[src/rtl/wb_arbiter.sv]
// Round-robin write-back arbiter: NUM_FU producers into one register-file port.
// Optional one-entry output register enabled by defining WB_ARB_OUT_REG_EN.
module wb_arbiter #(
    parameter int NUM_FU      = 4,
    parameter int NUM_REG     = 8,
    parameter int REG_BIT     = 16,
    parameter int INST_ID_BIT = 8,
    parameter int REG_ID_BIT  = $clog2(NUM_REG),
    parameter int FU_ID_BIT   = $clog2(NUM_FU)
) (
    input  logic                          clk,
    input  logic                          rst_n,
    input  logic [NUM_FU-1:0]             fu_wb_vld,
    output logic [NUM_FU-1:0]             fu_wb_rdy,
    input  logic [NUM_FU*INST_ID_BIT-1:0] fu_wb_id,
    input  logic [NUM_FU*REG_ID_BIT-1:0]  fu_wb_reg_id,
    input  logic [NUM_FU*REG_BIT-1:0]     fu_wb_addr,
    input  logic [NUM_FU*REG_BIT-1:0]     fu_wb_val,
    output logic                          rf_wr_vld,
    input  logic                          rf_wr_rdy,
    output logic [INST_ID_BIT-1:0]        rf_wr_id,
    output logic [REG_ID_BIT-1:0]         rf_wr_reg_id,
    output logic [REG_BIT-1:0]            rf_wr_addr,
    output logic [REG_BIT-1:0]            rf_wr_val,
    output logic [FU_ID_BIT-1:0]          rf_wr_fu,
    output logic                          idle
);

    logic [FU_ID_BIT-1:0]   ptr;
    logic [FU_ID_BIT-1:0]   ptr_nxt;
    logic [FU_ID_BIT-1:0]   lock_idx;
    logic                   lock_vld;
    logic [FU_ID_BIT-1:0]   rr_idx;
    logic                   rr_found;
    logic [FU_ID_BIT-1:0]   cand_idx;
    int                     cand;
    logic [FU_ID_BIT-1:0]   g;
    logic                   grant_vld;
    logic                   accept;
    logic                   hs_fu;
    logic [INST_ID_BIT-1:0] sel_id;
    logic [REG_ID_BIT-1:0]  sel_reg_id;
    logic [REG_BIT-1:0]     sel_addr;
    logic [REG_BIT-1:0]     sel_val;

    // Cyclic search for the first valid FU starting at ptr.
    always_comb begin
        rr_found = 1'b0;
        rr_idx   = '0;
        cand     = 0;
        cand_idx = '0;
        for (int k = 0; k < NUM_FU; k++) begin
            cand     = (int'(ptr) + k) % NUM_FU;
            cand_idx = FU_ID_BIT'(cand);
            if (!rr_found && fu_wb_vld[cand_idx]) begin
                rr_found = 1'b1;
                rr_idx   = cand_idx;
            end
        end
    end

    // A held lock overrides the search; a withdrawn lock grants nothing.
    always_comb begin
        grant_vld = 1'b0;
        g         = rr_idx;
        if (!rst_n) begin
            grant_vld = 1'b0;
        end else if (lock_vld) begin
            g         = lock_idx;
            grant_vld = fu_wb_vld[lock_idx];
        end else begin
            grant_vld = rr_found;
        end
    end

    assign hs_fu   = grant_vld && accept;
    assign ptr_nxt = (g == FU_ID_BIT'(NUM_FU - 1)) ? '0 : g + 1'b1;

    assign sel_id     = fu_wb_id[int'(g)*INST_ID_BIT +: INST_ID_BIT];
    assign sel_reg_id = fu_wb_reg_id[int'(g)*REG_ID_BIT +: REG_ID_BIT];
    assign sel_addr   = fu_wb_addr[int'(g)*REG_BIT +: REG_BIT];
    assign sel_val    = fu_wb_val[int'(g)*REG_BIT +: REG_BIT];

    // Only the granted FU may see ready, and only when it is taken.
    always_comb begin
        fu_wb_rdy = '0;
        if (hs_fu) begin
            fu_wb_rdy[g] = 1'b1;
        end
    end

    // Pointer advances past the winner; lock holds a stalled grant.
    always_ff @(posedge clk or negedge rst_n) begin
        if (!rst_n) begin
            ptr      <= '0;
            lock_vld <= 1'b0;
            lock_idx <= '0;
        end else if (hs_fu) begin
            ptr      <= ptr_nxt;
            lock_vld <= 1'b0;
        end else if (grant_vld) begin
            lock_vld <= 1'b1;
            lock_idx <= g;
        end else begin
            lock_vld <= 1'b0;
        end
    end

`ifdef WB_ARB_OUT_REG_EN
    logic                   ent_vld;
    logic [INST_ID_BIT-1:0] ent_id;
    logic [REG_ID_BIT-1:0]  ent_reg_id;
    logic [REG_BIT-1:0]     ent_addr;
    logic [REG_BIT-1:0]     ent_val;
    logic [FU_ID_BIT-1:0]   ent_fu;

    assign accept = !ent_vld || rf_wr_rdy;

    // Output entry refills in the same cycle it drains.
    always_ff @(posedge clk or negedge rst_n) begin
        if (!rst_n) begin
            ent_vld    <= 1'b0;
            ent_id     <= '0;
            ent_reg_id <= '0;
            ent_addr   <= '0;
            ent_val    <= '0;
            ent_fu     <= '0;
        end else if (hs_fu) begin
            ent_vld    <= 1'b1;
            ent_id     <= sel_id;
            ent_reg_id <= sel_reg_id;
            ent_addr   <= sel_addr;
            ent_val    <= sel_val;
            ent_fu     <= g;
        end else if (rf_wr_rdy) begin
            ent_vld    <= 1'b0;
        end
    end

    assign rf_wr_vld    = ent_vld;
    assign rf_wr_id     = ent_vld ? ent_id : '0;
    assign rf_wr_reg_id = ent_vld ? ent_reg_id : '0;
    assign rf_wr_addr   = ent_vld ? ent_addr : '0;
    assign rf_wr_val    = ent_vld ? ent_val : '0;
    assign rf_wr_fu     = ent_vld ? ent_fu : '0;
    assign idle         = !rst_n ||
                          (!(|fu_wb_vld) && !lock_vld && !ent_vld);
`else
    assign accept = rf_wr_rdy;

    assign rf_wr_vld    = grant_vld;
    assign rf_wr_id     = grant_vld ? sel_id : '0;
    assign rf_wr_reg_id = grant_vld ? sel_reg_id : '0;
    assign rf_wr_addr   = grant_vld ? sel_addr : '0;
    assign rf_wr_val    = grant_vld ? sel_val : '0;
    assign rf_wr_fu     = grant_vld ? g : '0;
    assign idle         = !rst_n || (!(|fu_wb_vld) && !lock_vld);
`endif

endmodule

[config.mk]
export PLATFORM = ihp-sg13g2
export DESIGN_NAME = wb_arbiter
export DESIGN_NICKNAME = d
export VERILOG_FILES = /design/src/rtl/wb_arbiter.sv
export SDC_FILE = /design/constraint.sdc
export NUM_CORES = 1
export LEC_CHECK = 0
export ABC_AREA = 1
export BUFFER_PORTS_ARGS = -buffer_cell sg13g2_buf_2
export CELL_PAD_IN_SITES_DETAIL_PLACEMENT = 1
export CELL_PAD_IN_SITES_GLOBAL_PLACEMENT = 1
export CORE_UTILIZATION = 31
export CTS_CLUSTER_DIAMETER = 100
export DETAILED_ROUTE_END_ITERATION = 7
export PLACE_DENSITY = 0.94
export RECOVER_POWER = 50
export SLEW_MARGIN = 20
export SYNTH_ARGS = -nofsm -noshare
export SYNTH_HDL_FRONTEND = slang
export SYNTH_SLANG_ARGS = --single-unit
[constraint.sdc]
create_clock -name clk -period 4.2 [get_ports clk]
set_input_delay 0.63 -clock clk [delete_from_list [all_inputs] [get_ports clk]]
set_output_delay 0.63 -clock clk [all_outputs]
set_load 0.05 [all_outputs]
Word level (Yosys, flattened, before mapping)
Cells that the tools add are included.
Word-level totals
  register bits after elaboration: 5
  output and inout port bits: 51
Cells by class
  eq/ne operators: 1
  muxes and demuxes: 33
  multiply operators: 1
  order comparisons: 7
  bitwise logic cells: 1
  shifts and indexed selects: 4
  add/sub/neg operators: 4
  reductions and logical operators: 15
Operators with widths (number)
  $shiftx A64 B7 Y16: 2
  $mux W16: 2
  $shiftx A32 B6 Y8: 1
  $lt A2 B3 Y1 const B: 6
  $mux W2: 8
  $mux W1: 14
  $shiftx A12 B5 Y3: 1
  $bmux W1 S2: 5
  $mux W8: 1
  $logic_and A1 B1 Y1: 6
  $logic_not A1 Y1: 6
  $add A2 B1 Y2 const B: 2
  $add A2 B2 Y2 const B: 2
  $mul A2 B2 Y4 const B: 1
  $mux W4: 1
  $reduce_or A4 Y1: 1
  $mux W3: 1
  $demux W1 S2: 1
  $eq A2 B2 Y1 const B: 1
  $ge A2 B1 Y1 const B: 1
  $reduce_and A2 Y1: 1
  $logic_or A1 B1 Y1: 1
  $not A1 Y1: 1

Logic depth before layout (Yosys ltp)
Gate-level depths: netlist of run 1.
  depth in word-level cells: 19
  gate-level depth with buffers: 19
  mapped depth without buffers: 15

Worst setup path after synthesis of run 1
Ideal clock, no wire load.
  path type: input port to output port
  from: input port fu_wb_vld[3]
  to: output port rf_wr_addr[4]
  cell stages on the path: 11
  path buffers: 2
  arrival: 2.061 ns
  path slack: 1.509 ns
  cell sequence: inv_1 nand2_1 nand2_1 nand2_1 inv_1 nand2_1 a21oi_1 nor2b_1 buf_2 buf_1 nor2b_1
On the way
  elaborated cells between the ends (all ways): 30
RTL lines
  start, declared: RTL line 13  | input logic [NUM_FU-1:0] fu_wb_vld,
  $bmux W1 S2: RTL line 55  | if (!rr_found && fu_wb_vld[cand_idx]) begin
  $mux W1 (implied by the code): RTL line 55
  $mux W1: RTL line 55
  $logic_not A1 Y1: RTL line 55
  $logic_and A1 B1 Y1: RTL line 55
  $mux W1: RTL line 55
  $logic_not A1 Y1: RTL line 55
  $logic_and A1 B1 Y1: RTL line 55
  $mux W1: RTL line 55
  $logic_not A1 Y1: RTL line 55
  $logic_and A1 B1 Y1: RTL line 55
  $mux W1: RTL line 55
  $mux W1 (*): RTL line 68  | end else if (lock_vld) begin
  $mux W1 (*): RTL line 66  | if (!rst_n) begin
  named net rf_wr_vld: RTL line 19  | output logic rf_wr_vld,
  $mux W16 (*): RTL line 154  | assign rf_wr_addr = grant_vld ? sel_addr : '0;
  end, declared: RTL line 23  | output logic [REG_BIT-1:0] rf_wr_addr,
The timed path passes the listed nets; every way through them passes the cells marked *. The select of a mux whose other input is x is not followed.

Worst setup path in the final report of run 1
  from: input port fu_wb_vld[3]
  to: output port rf_wr_val[2]
On the way
  word-level cells in the longest chain between the ends: 16
  elaborated cells between the ends (all ways): 30
RTL lines
  $bmux W1 S2: RTL line 55
  $mux W1 (implied by the code): RTL line 55
  $mux W1: RTL line 55
  $logic_not A1 Y1: RTL line 55
  $logic_and A1 B1 Y1: RTL line 55
  $mux W1: RTL line 55
  $logic_not A1 Y1: RTL line 55
  $logic_and A1 B1 Y1: RTL line 55
  $mux W1: RTL line 55
  $logic_not A1 Y1: RTL line 55
  $logic_and A1 B1 Y1: RTL line 55
  $mux W2: RTL line 55
  $mux W2: RTL line 68
  $mux W2: RTL line 66
  $shiftx A64 B7 Y16: RTL line 82  | assign sel_val = fu_wb_val[int'(g)*REG_BIT +: REG_BIT];
  $mux W16 (*): RTL line 155  | assign rf_wr_val = grant_vld ? sel_val : '0;
  end, declared: RTL line 24  | output logic [REG_BIT-1:0] rf_wr_val,
Every way passes the cells marked *; elsewhere a longest branch is shown, timed or not. The select of a mux whose other input is x is not followed.

==> results of run 1 <==
-- how the worst max path moves through the flow --
stage                     cells after the start            end  slack, ns
after floorplan                              11  rf_wr_addr[4]       1.51
after global placement                       22  rf_wr_addr[0]       0.92
after detailed placement                     22   rf_wr_val[2]       0.64
after CTS                                    22   rf_wr_val[2]       0.63
after global routing                         20  rf_wr_addr[1]       0.26
final                                        22   rf_wr_val[2]       0.58
-- flip-flops by register name (all words and copies together) (netlist names) --
register,cells
lock_vld,1
ptr,2
lock_idx,2
-- synth_stat cells --
cell type	instances
buf_2	12
o21ai_1	4
xor2_1	1
nor2_1	45
buf_8	13
nor3_1	2
buf_16	4
nand2_2	42
nor2b_1	37
dfrbpq_1	5
nor2b_2	11
a21oi_1	4
nand3_1	137
mux2_1	1
buf_1	5
nand2_1	126
nor2_2	17
buf_4	8
inv_4	1
xnor2_1	1
inv_1	14
-- through the flow --
step           setup WS, ns  cell area, sq um  hold slack, ns  cells
4_1_cts              0.6256              6583          0.3730    734
6_report             0.5771              6539          0.3635    734
2_1_floorplan         1.509              4821          0.3029    490
3_5_place_dp         0.6417              6534          0.3645    730
5_1_grt              0.2583              6539          0.4068    734
3_3_place_gp         0.9233              6534          0.3466    730
-- per-layer routing --
| metal | up-vias | global-route usage | share of wire |
|---|---|---|---|
| Metal5 | - | 0 | 0.000051 |
| Metal2 | 1765 | 0.2521 | 0.52 |
| Metal4 | 2 | 0.004083 | 0.025 |
| Metal1 | 2062 | - | - |
| Metal3 | 82 | 0.1584 | 0.45 |
-- layout make-up --
cell class | instances | area share
clock buffer | 3 | 0.006659
timing repair buffer | 282 | 0.3710
sequential | 5 | 0.03746
clock inverter | 1 | 0.0008324
multi-input combinational | 428 | 0.5708
inverter | 15 | 0.01332
-- logic make-up after synthesis --
logic type	count (synthesis)	share of synthesized area
AO/OA/AOI/OAI	8	0.01505
buffers and inverters	57	0.1735
AND/OR/NAND/NOR	417	0.7508
multiplexers	1	0.003764
flip-flops	5	0.05081
XOR/XNOR	2	0.006022
-- critical path: stages --
cell,delay (ns)
buf_1,0.08
inv_1,0.08
nand2_1,0.05
nand2_1,0.07
nand2_1,0.08
inv_1,0.06
nor2_1,0.11
nand2_1,0.07
nand2_1,0.06
nand3_1,0.11
nand2_2,0.10
buf_1,0.17
buf_1,0.19
buf_1,0.15
buf_1,0.18
buf_1,0.16
buf_1,0.17
nand3_1,0.15
nand2_2,0.07
nor2_2,0.04
nor2b_2,0.05
buf_2,0.15
==> results.sh, run 1 <==
export IMPL_clock_sinks=5
export IMPL_cap_violations=0
export IMPL_cts_tree="built"
export IMPL_portBuffers=229
export IMPL_drv_fanout=0
export IMPL_grt_use_total=0.1007
export IMPL_overflow=0
export IMPL_routed_wirelength_microns=19790
export IMPL_h_tree_depth=1
export IMPL_die_h_microns=159.7
export IMPL_min_to="lock_idx[1]$_DFFE_PN0P_"
export IMPL_syn_area_per_cell_sq_um=9.838
export IMPL_grt_max_degree=9
export IMPL_status="finished clean"
export IMPL_cts_root_buffer_cell="buf_4"
export IMPL_timing_final_crit_share=0.8626
export IMPL_wl_metal3_microns=8921
export IMPL_worstPathMaxFanout=8
export IMPL_rows=32
export IMPL_cts_setup_buffers=0
export IMPL_fin_crit_ns=3.623
export IMPL_n_antenna_cell=0
export IMPL_netlist_instances=490
export IMPL_cts_resized=0
export IMPL_report_final_hold_viol_count=0
export IMPL_holdPathStages=2
export IMPL_relSlewSlack=0.8757
export IMPL_reg2reg_from="ptr[0]$_DFFE_PN0P_"
export IMPL_post_route_drc_count=0
export IMPL_vias=3911
export IMPL_tightestPinTransition_ns=0.3118
export IMPL_synth_area_leaders="nand3_1 (26%), nand2_1 (19%), nand2_2 (9.5%)"
export IMPL_grt_pass1_vias=4217
export IMPL_cts_buffers=3
export IMPL_crit_arrival_ns=2.99
export IMPL_die_w_microns=159.7
export IMPL_metal4_length_microns=485
export IMPL_final_common_cell="buf_2"
export IMPL_die_area_sq_um=25510
export IMPL_hp_start="lock_idx[1]$_DFFE_PN0P_"
export IMPL_synth_seq_cells=5
export IMPL_cts_buffer_depth=2
export IMPL_worstSetupPathType="in2out"
export IMPL_grt_setup_unrepaired="false"
export IMPL_worstPathRequired_ns=3.57
export IMPL_seqCellArea_sq_um=244.9
export IMPL_num_io_pins=230
export IMPL_yosysSeqAreaShare=0.05081
export IMPL_tap_cell_count=0
export IMPL_reg2reg_to="lock_idx[0]$_DFFE_PN0P_"
export IMPL_drt_iter0_markers=157
export IMPL_worstSkewPairLatency_ns=0.16
export IMPL_hpwlAfterDp_microns=17680
export IMPL_final_util=0.4348
export IMPL_postCtsHoldBufs=0
export IMPL_synth_area_sq_um=4821
export IMPL_yosys_area_top_type="nand3_1"
export IMPL_ff2ff_path_depth=13
export IMPL_timing_fmax_mhz=276.0
export IMPL_wl_metal2_microns=10380
export IMPL_min_path_type="reg2reg"
export IMPL_syn_to_final_growth_pct=35.64
export IMPL_gp_congestion=0.6093
export IMPL_antenna_found_initial=0
export IMPL_core_sq_um=15040
export IMPL_start_util=0.3206
export IMPL_ant_nets=0
export IMPL_critPathLaunch="fu_wb_vld[3]"
export IMPL_clk_pin_slew_ns=0.03
export IMPL_end_kind="output port"
export IMPL_synth_top_area_frac=0.2578
export IMPL_yosysUniqueCellTypes=21
export IMPL_maxSlewViolCount=0
export IMPL_grt_first_pass_wirelength_microns=29930
export IMPL_rrSetupSlack_ns=2.23
export IMPL_drive_gt1_frac=0.3828
export IMPL_setup_viol=0
export IMPL_multi_input_area_sq_um=3732
export IMPL_fillers=1334
export IMPL_vias_per_cell=5.328
export IMPL_layout_nets=914
export IMPL_wl_per_cell_microns=26.96
export IMPL_start_kind="primary input"
export IMPL_synth_warnings=1
export IMPL_drtPass1Iterations=4
export IMPL_final_cell_mix="buf_2 (209), nand3_1 (137), nand2_1 (126)"
export IMPL_synth_nets=669
export IMPL_setup_tns_ns=0
export IMPL_skew_ns=0.001440
Power of run 1 is not shown: default switching activity piles up to over one toggle a cycle in this logic, so the estimate is an artifact.
==> inputs of run 2 (changes only) <==
--- a/config.mk
+++ b/config.mk
@@ -9,6 +9,7 @@
 export BUFFER_PORTS_ARGS = -buffer_cell sg13g2_buf_2
 export CELL_PAD_IN_SITES_DETAIL_PLACEMENT = 1
 export CELL_PAD_IN_SITES_GLOBAL_PLACEMENT = 1
+export CORE_ASPECT_RATIO = 0.9
 export CORE_UTILIZATION = 31
 export CTS_CLUSTER_DIAMETER = 100
 export DETAILED_ROUTE_END_ITERATION = 7
==> results.sh, run 2 (synthesis gave the netlist of run 1 again) <==
export IMPL_cts_buffer_depth=2
export IMPL_min_path_type="reg2reg"
export IMPL_grt_max_degree=9
export IMPL_final_cell_mix="buf_2 (209), nand3_1 (137), nand2_1 (126)"
export IMPL_timing_fmax_mhz=298.2
export IMPL_gp_congestion=0.6006
export IMPL_tightestPinTransition_ns=0.3415
export IMPL_grt_pass1_vias=4219
export IMPL_worstPathMaxFanout=8
export IMPL_report_final_hold_viol_count=0
export IMPL_cap_violations=0
export IMPL_vias=4006
export IMPL_h_tree_depth=1
export IMPL_die_w_microns=166.5
export IMPL_drtPass1Iterations=4
export IMPL_grt_first_pass_wirelength_microns=30560
export IMPL_holdPathStages=2
export IMPL_setup_tns_ns=0
export IMPL_final_common_cell="buf_2"
export IMPL_grt_setup_unrepaired="false"
export IMPL_cts_buffers=3
export IMPL_setup_viol=0
export IMPL_overflow=0
export IMPL_clk_pin_slew_ns=0.03
export IMPL_rows=30
export IMPL_drive_gt1_frac=0.3794
export IMPL_routed_wirelength_microns=20390
export IMPL_relSlewSlack=0.8638
export IMPL_end_kind="output port"
export IMPL_die_h_microns=153.3
export IMPL_core_sq_um=14860
export IMPL_metal4_length_microns=442
export IMPL_status="finished clean"
export IMPL_timing_final_crit_share=0.7986
export IMPL_cts_root_buffer_cell="buf_4"
export IMPL_tap_cell_count=0
export IMPL_wl_metal2_microns=10780
export IMPL_cts_tree="built"
export IMPL_cts_resized=0
export IMPL_drv_fanout=0
export IMPL_clock_sinks=5
export IMPL_num_io_pins=230
export IMPL_reg2reg_from="ptr[0]$_DFFE_PN0P_"
export IMPL_antenna_found_initial=0
export IMPL_hp_start="lock_idx[1]$_DFFE_PN0P_"
export IMPL_worstSkewPairLatency_ns=0.16
export IMPL_maxSlewViolCount=0
export IMPL_fin_crit_ns=3.354
export IMPL_worstSetupPathType="in2out"
export IMPL_cts_setup_buffers=0
export IMPL_postCtsHoldBufs=0
export IMPL_crit_arrival_ns=2.72
export IMPL_start_kind="primary input"
export IMPL_grt_use_total=0.1040
export IMPL_post_route_drc_count=0
export IMPL_ant_nets=0
export IMPL_wl_per_cell_microns=27.62
export IMPL_syn_to_final_growth_pct=36.17
export IMPL_worstPathRequired_ns=3.57
export IMPL_min_to="lock_idx[1]$_DFFE_PN0P_"
export IMPL_die_area_sq_um=25520
export IMPL_wl_metal3_microns=9168
export IMPL_drt_iter0_markers=186
export IMPL_reg2reg_to="ptr[1]$_DFFE_PN0P_"
export IMPL_portBuffers=229
export IMPL_skew_ns=0.0006765
export IMPL_start_util=0.3244
export IMPL_vias_per_cell=5.428
export IMPL_n_antenna_cell=0
export IMPL_ff2ff_path_depth=15
export IMPL_biggestRegsByFlops="lock_idx x2, ptr x2, lock_vld x1"
export IMPL_rrSetupSlack_ns=2.05
export IMPL_hpwlAfterDp_microns=18190
export IMPL_layout_nets=918
[run 2: stage by stage]
step                      instance area (sq um)    util  hold WS (ns)  instances  setup slack [ns]
after floorplan                            4821       -        0.3029        490             1.509
after global placement                     6563  0.4416        0.3514        734             1.133
after detailed placement                   6563  0.4416        0.3466        734            0.9178
after CTS                                  6612  0.4449        0.3572        738            0.9099
after global routing                       6565  0.4418        0.3783        738            0.5044
final                                      6565  0.4418        0.3514        738            0.8461
[run 2: worst max-delay path by stage]
stage | slack (ns) | depth (start not counted) | start | to
floorplan | 1.51 | 11 | fu_wb_vld[3] | rf_wr_addr[4]
global placement | 1.13 | 19 | fu_wb_vld[3] | rf_wr_addr[13]
detailed placement | 0.92 | 21 | fu_wb_vld[3] | rf_wr_val[7]
CTS | 0.91 | 21 | fu_wb_vld[3] | rf_wr_val[7]
global route | 0.50 | 20 | fu_wb_vld[3] | rf_wr_val[3]
finish | 0.85 | 20 | fu_wb_vld[3] | rf_wr_val[0]
[run 2: critical path: stages]
cell	delay, ns
buf_1	0.08
inv_1	0.07
nand2_1	0.04
nand2_1	0.08
nand2_1	0.06
inv_1	0.05
nor2_1	0.09
nand3_1	0.11
nor2b_1	0.10
nor2b_1	0.12
buf_1	0.20
buf_1	0.16
buf_1	0.15
buf_1	0.15
buf_1	0.18
nand3_1	0.13
nand2_1	0.05
nor2_1	0.04
nor2b_1	0.07
buf_2	0.16
[run 2: final cells by class]
class / count / area (sq um)
flip-flops and latches: 5 / 244.9
fillers: 1336 / 8295
clock buffers: 3 / 43.55
clock inverters: 1 / 5.443
multi-input cells: 428 / 3729
repair buffers: 286 / 2455
inverters: 15 / 87.09
[run 2: per-layer routing]
metal / track usage / vias up / share of wire
Metal1: - / 2067 / -
Metal2: 0.2652 / 1870 / 0.53
Metal3: 0.1621 / 69 / 0.45
Metal4: 0.001255 / 0 / 0.022
Metal5: 0 / - / 0
Power of run 2 is left out for the same reason.
==> inputs of run 3 (changes only) <==
--- a/config.mk
+++ b/config.mk
@@ -10,10 +10,10 @@
 export CELL_PAD_IN_SITES_DETAIL_PLACEMENT = 1
 export CELL_PAD_IN_SITES_GLOBAL_PLACEMENT = 1
 export CORE_ASPECT_RATIO = 0.9
-export CORE_UTILIZATION = 31
+export CORE_UTILIZATION = 29
 export CTS_CLUSTER_DIAMETER = 100
 export DETAILED_ROUTE_END_ITERATION = 7
-export PLACE_DENSITY = 0.94
+export PLACE_DENSITY = 0.89
 export RECOVER_POWER = 50
 export SLEW_MARGIN = 20
 export SYNTH_ARGS = -nofsm -noshare
==> constraint.sdc (replaced) <==
create_clock -name clk -period 3.5 [get_ports clk]
set_input_delay 0.525 -clock clk [delete_from_list [all_inputs] [get_ports clk]]
set_output_delay 0.525 -clock clk [all_outputs]
set_load 0.05 [all_outputs]
==> results.sh, run 3 (synthesis gave the netlist of run 1 again) <==
export IMPL_status="finished clean"
export IMPL_hpwlAfterDp_microns=17650
export IMPL_portBuffers=229
export IMPL_grt_first_pass_wirelength_microns=28970
export IMPL_ff2ff_path_depth=15
export IMPL_wl_metal2_microns=10290
export IMPL_cts_root_buffer_cell="buf_4"
export IMPL_worstSkewPairLatency_ns=0.16
export IMPL_cts_buffers=3
export IMPL_num_io_pins=230
export IMPL_tap_cell_count=0
export IMPL_min_path_type="reg2reg"
export IMPL_overflow=0
export IMPL_cts_tree="built"
export IMPL_metal4_length_microns=458
export IMPL_grt_pass1_vias=4213
export IMPL_n_antenna_cell=0
export IMPL_holdPathStages=2
export IMPL_wl_per_cell_microns=26.80
export IMPL_die_w_microns=170.9
export IMPL_antenna_found_initial=0
export IMPL_die_h_microns=157.3
export IMPL_die_area_sq_um=26890
export IMPL_final_common_cell="buf_2"
export IMPL_drive_gt1_frac=0.3832
export IMPL_timing_final_crit_share=0.8554
export IMPL_fillers=1404
export IMPL_cts_buffer_depth=2
export IMPL_gp_congestion=0.6043
export IMPL_grt_max_degree=9
export IMPL_biggestRegsByFlops="lock_idx x2, ptr x2, lock_vld x1"
export IMPL_worstPathRequired_ns=2.97
export IMPL_syn_to_final_growth_pct=35.91
export IMPL_start_util=0.3039
export IMPL_fin_crit_ns=2.994
export IMPL_drt_iter0_markers=163
export IMPL_grt_use_total=0.09377
export IMPL_post_route_drc_count=0
export IMPL_ant_nets=0
export IMPL_drtPass1Iterations=4
export IMPL_relSlewSlack=0.8858
export IMPL_crit_arrival_ns=2.47
export IMPL_wl_metal3_microns=8971
export IMPL_setup_viol=0
export IMPL_clk_pin_slew_ns=0.03
export IMPL_routed_wirelength_microns=19720
export IMPL_postCtsHoldBufs=0
export IMPL_h_tree_depth=1
export IMPL_cts_setup_buffers=0
export IMPL_multi_input_area_sq_um=3725
export IMPL_maxSlewViolCount=0
export IMPL_rows=31
export IMPL_vias_per_cell=5.268
export IMPL_core_sq_um=15860
export IMPL_final_cell_mix="buf_2 (212), nand3_1 (137), nand2_1 (127)"
export IMPL_worstPathMaxFanout=8
export IMPL_drv_fanout=0
export IMPL_setup_tns_ns=0
export IMPL_cts_resized=0
export IMPL_final_cells=736
export IMPL_worstSetupPathType="in2out"
export IMPL_whs_ns=0.3825
export IMPL_skew_ns=0.001386
export IMPL_placed_cells=732
export IMPL_grt_setup_unrepaired="false"
export IMPL_tightestPinTransition_ns=0.2864
export IMPL_timing_fmax_mhz=334.0
export IMPL_cap_violations=0
export IMPL_seqCellArea_sq_um=244.9
export IMPL_start_kind="primary input"
export IMPL_end_kind="output port"
export IMPL_clock_sinks=5
export IMPL_layout_nets=916
export IMPL_report_final_hold_viol_count=0
export IMPL_vias=3877
-- run 3: critical path: stages --
cell     delay (ns)
buf_2          0.07
nor2_1         0.09
inv_1          0.06
nand2_1        0.04
nand2_1        0.07
nor2_1         0.12
nand3_1        0.15
nand2_1        0.06
nor2b_1        0.04
nor2b_1        0.23
buf_1          0.22
buf_1          0.16
buf_1          0.19
nand3_1        0.13
nand2_1        0.07
nor2_2         0.04
nor2b_2        0.04
buf_2          0.15
-- run 3: routing by layer --
layer | vias to the layer above | track usage | share of wire
Metal2 | 1755 | 0.2347 | 0.52
Metal3 | 61 | 0.1483 | 0.45
Metal5 | - | 0 | 0
Metal4 | 0 | 0.001714 | 0.023
Metal1 | 2061 | - | -
-- run 3: layout make-up --
class,count,area share
sequential,5,0.03739
timing repair buffer,284,0.3733
clock inverter,1,0.0008308
inverter,15,0.01329
clock buffer,3,0.006646
multi-input combinational,428,0.5685
-- run 3: path summary, 6_finish.rpt --
path	start	slack, ns	to
min in group asynchronous	rst_n	0.67	lock_idx[1]$_DFFE_PN0P_
max	fu_wb_vld[0]	0.51	rf_wr_id[2]
min	lock_idx[1]$_DFFE_PN0P_	0.38	lock_idx[1]$_DFFE_PN0P_
max in group asynchronous	rst_n	2.81	lock_idx[0]$_DFFE_PN0P_
min reg2reg	lock_idx[1]$_DFFE_PN0P_	0.38	lock_idx[1]$_DFFE_PN0P_
max reg2reg	ptr[0]$_DFFE_PN0P_	1.49	ptr[1]$_DFFE_PN0P_
-- run 3: through the flow --
| stage | util | instance area, sq um | setup WS [ns] |
|---|---|---|---|
| finish | 0.4131 | 6552 | 0.5063 |
| floorplan | - | 4821 | 1.019 |
| global placement | 0.4132 | 6554 | 0.6905 |
| detailed placement | 0.4132 | 6554 | 0.6051 |
| global route | 0.4131 | 6552 | 0.2549 |
| CTS | 0.4163 | 6603 | 0.5963 |
Power of run 3 is left out for the same reason.
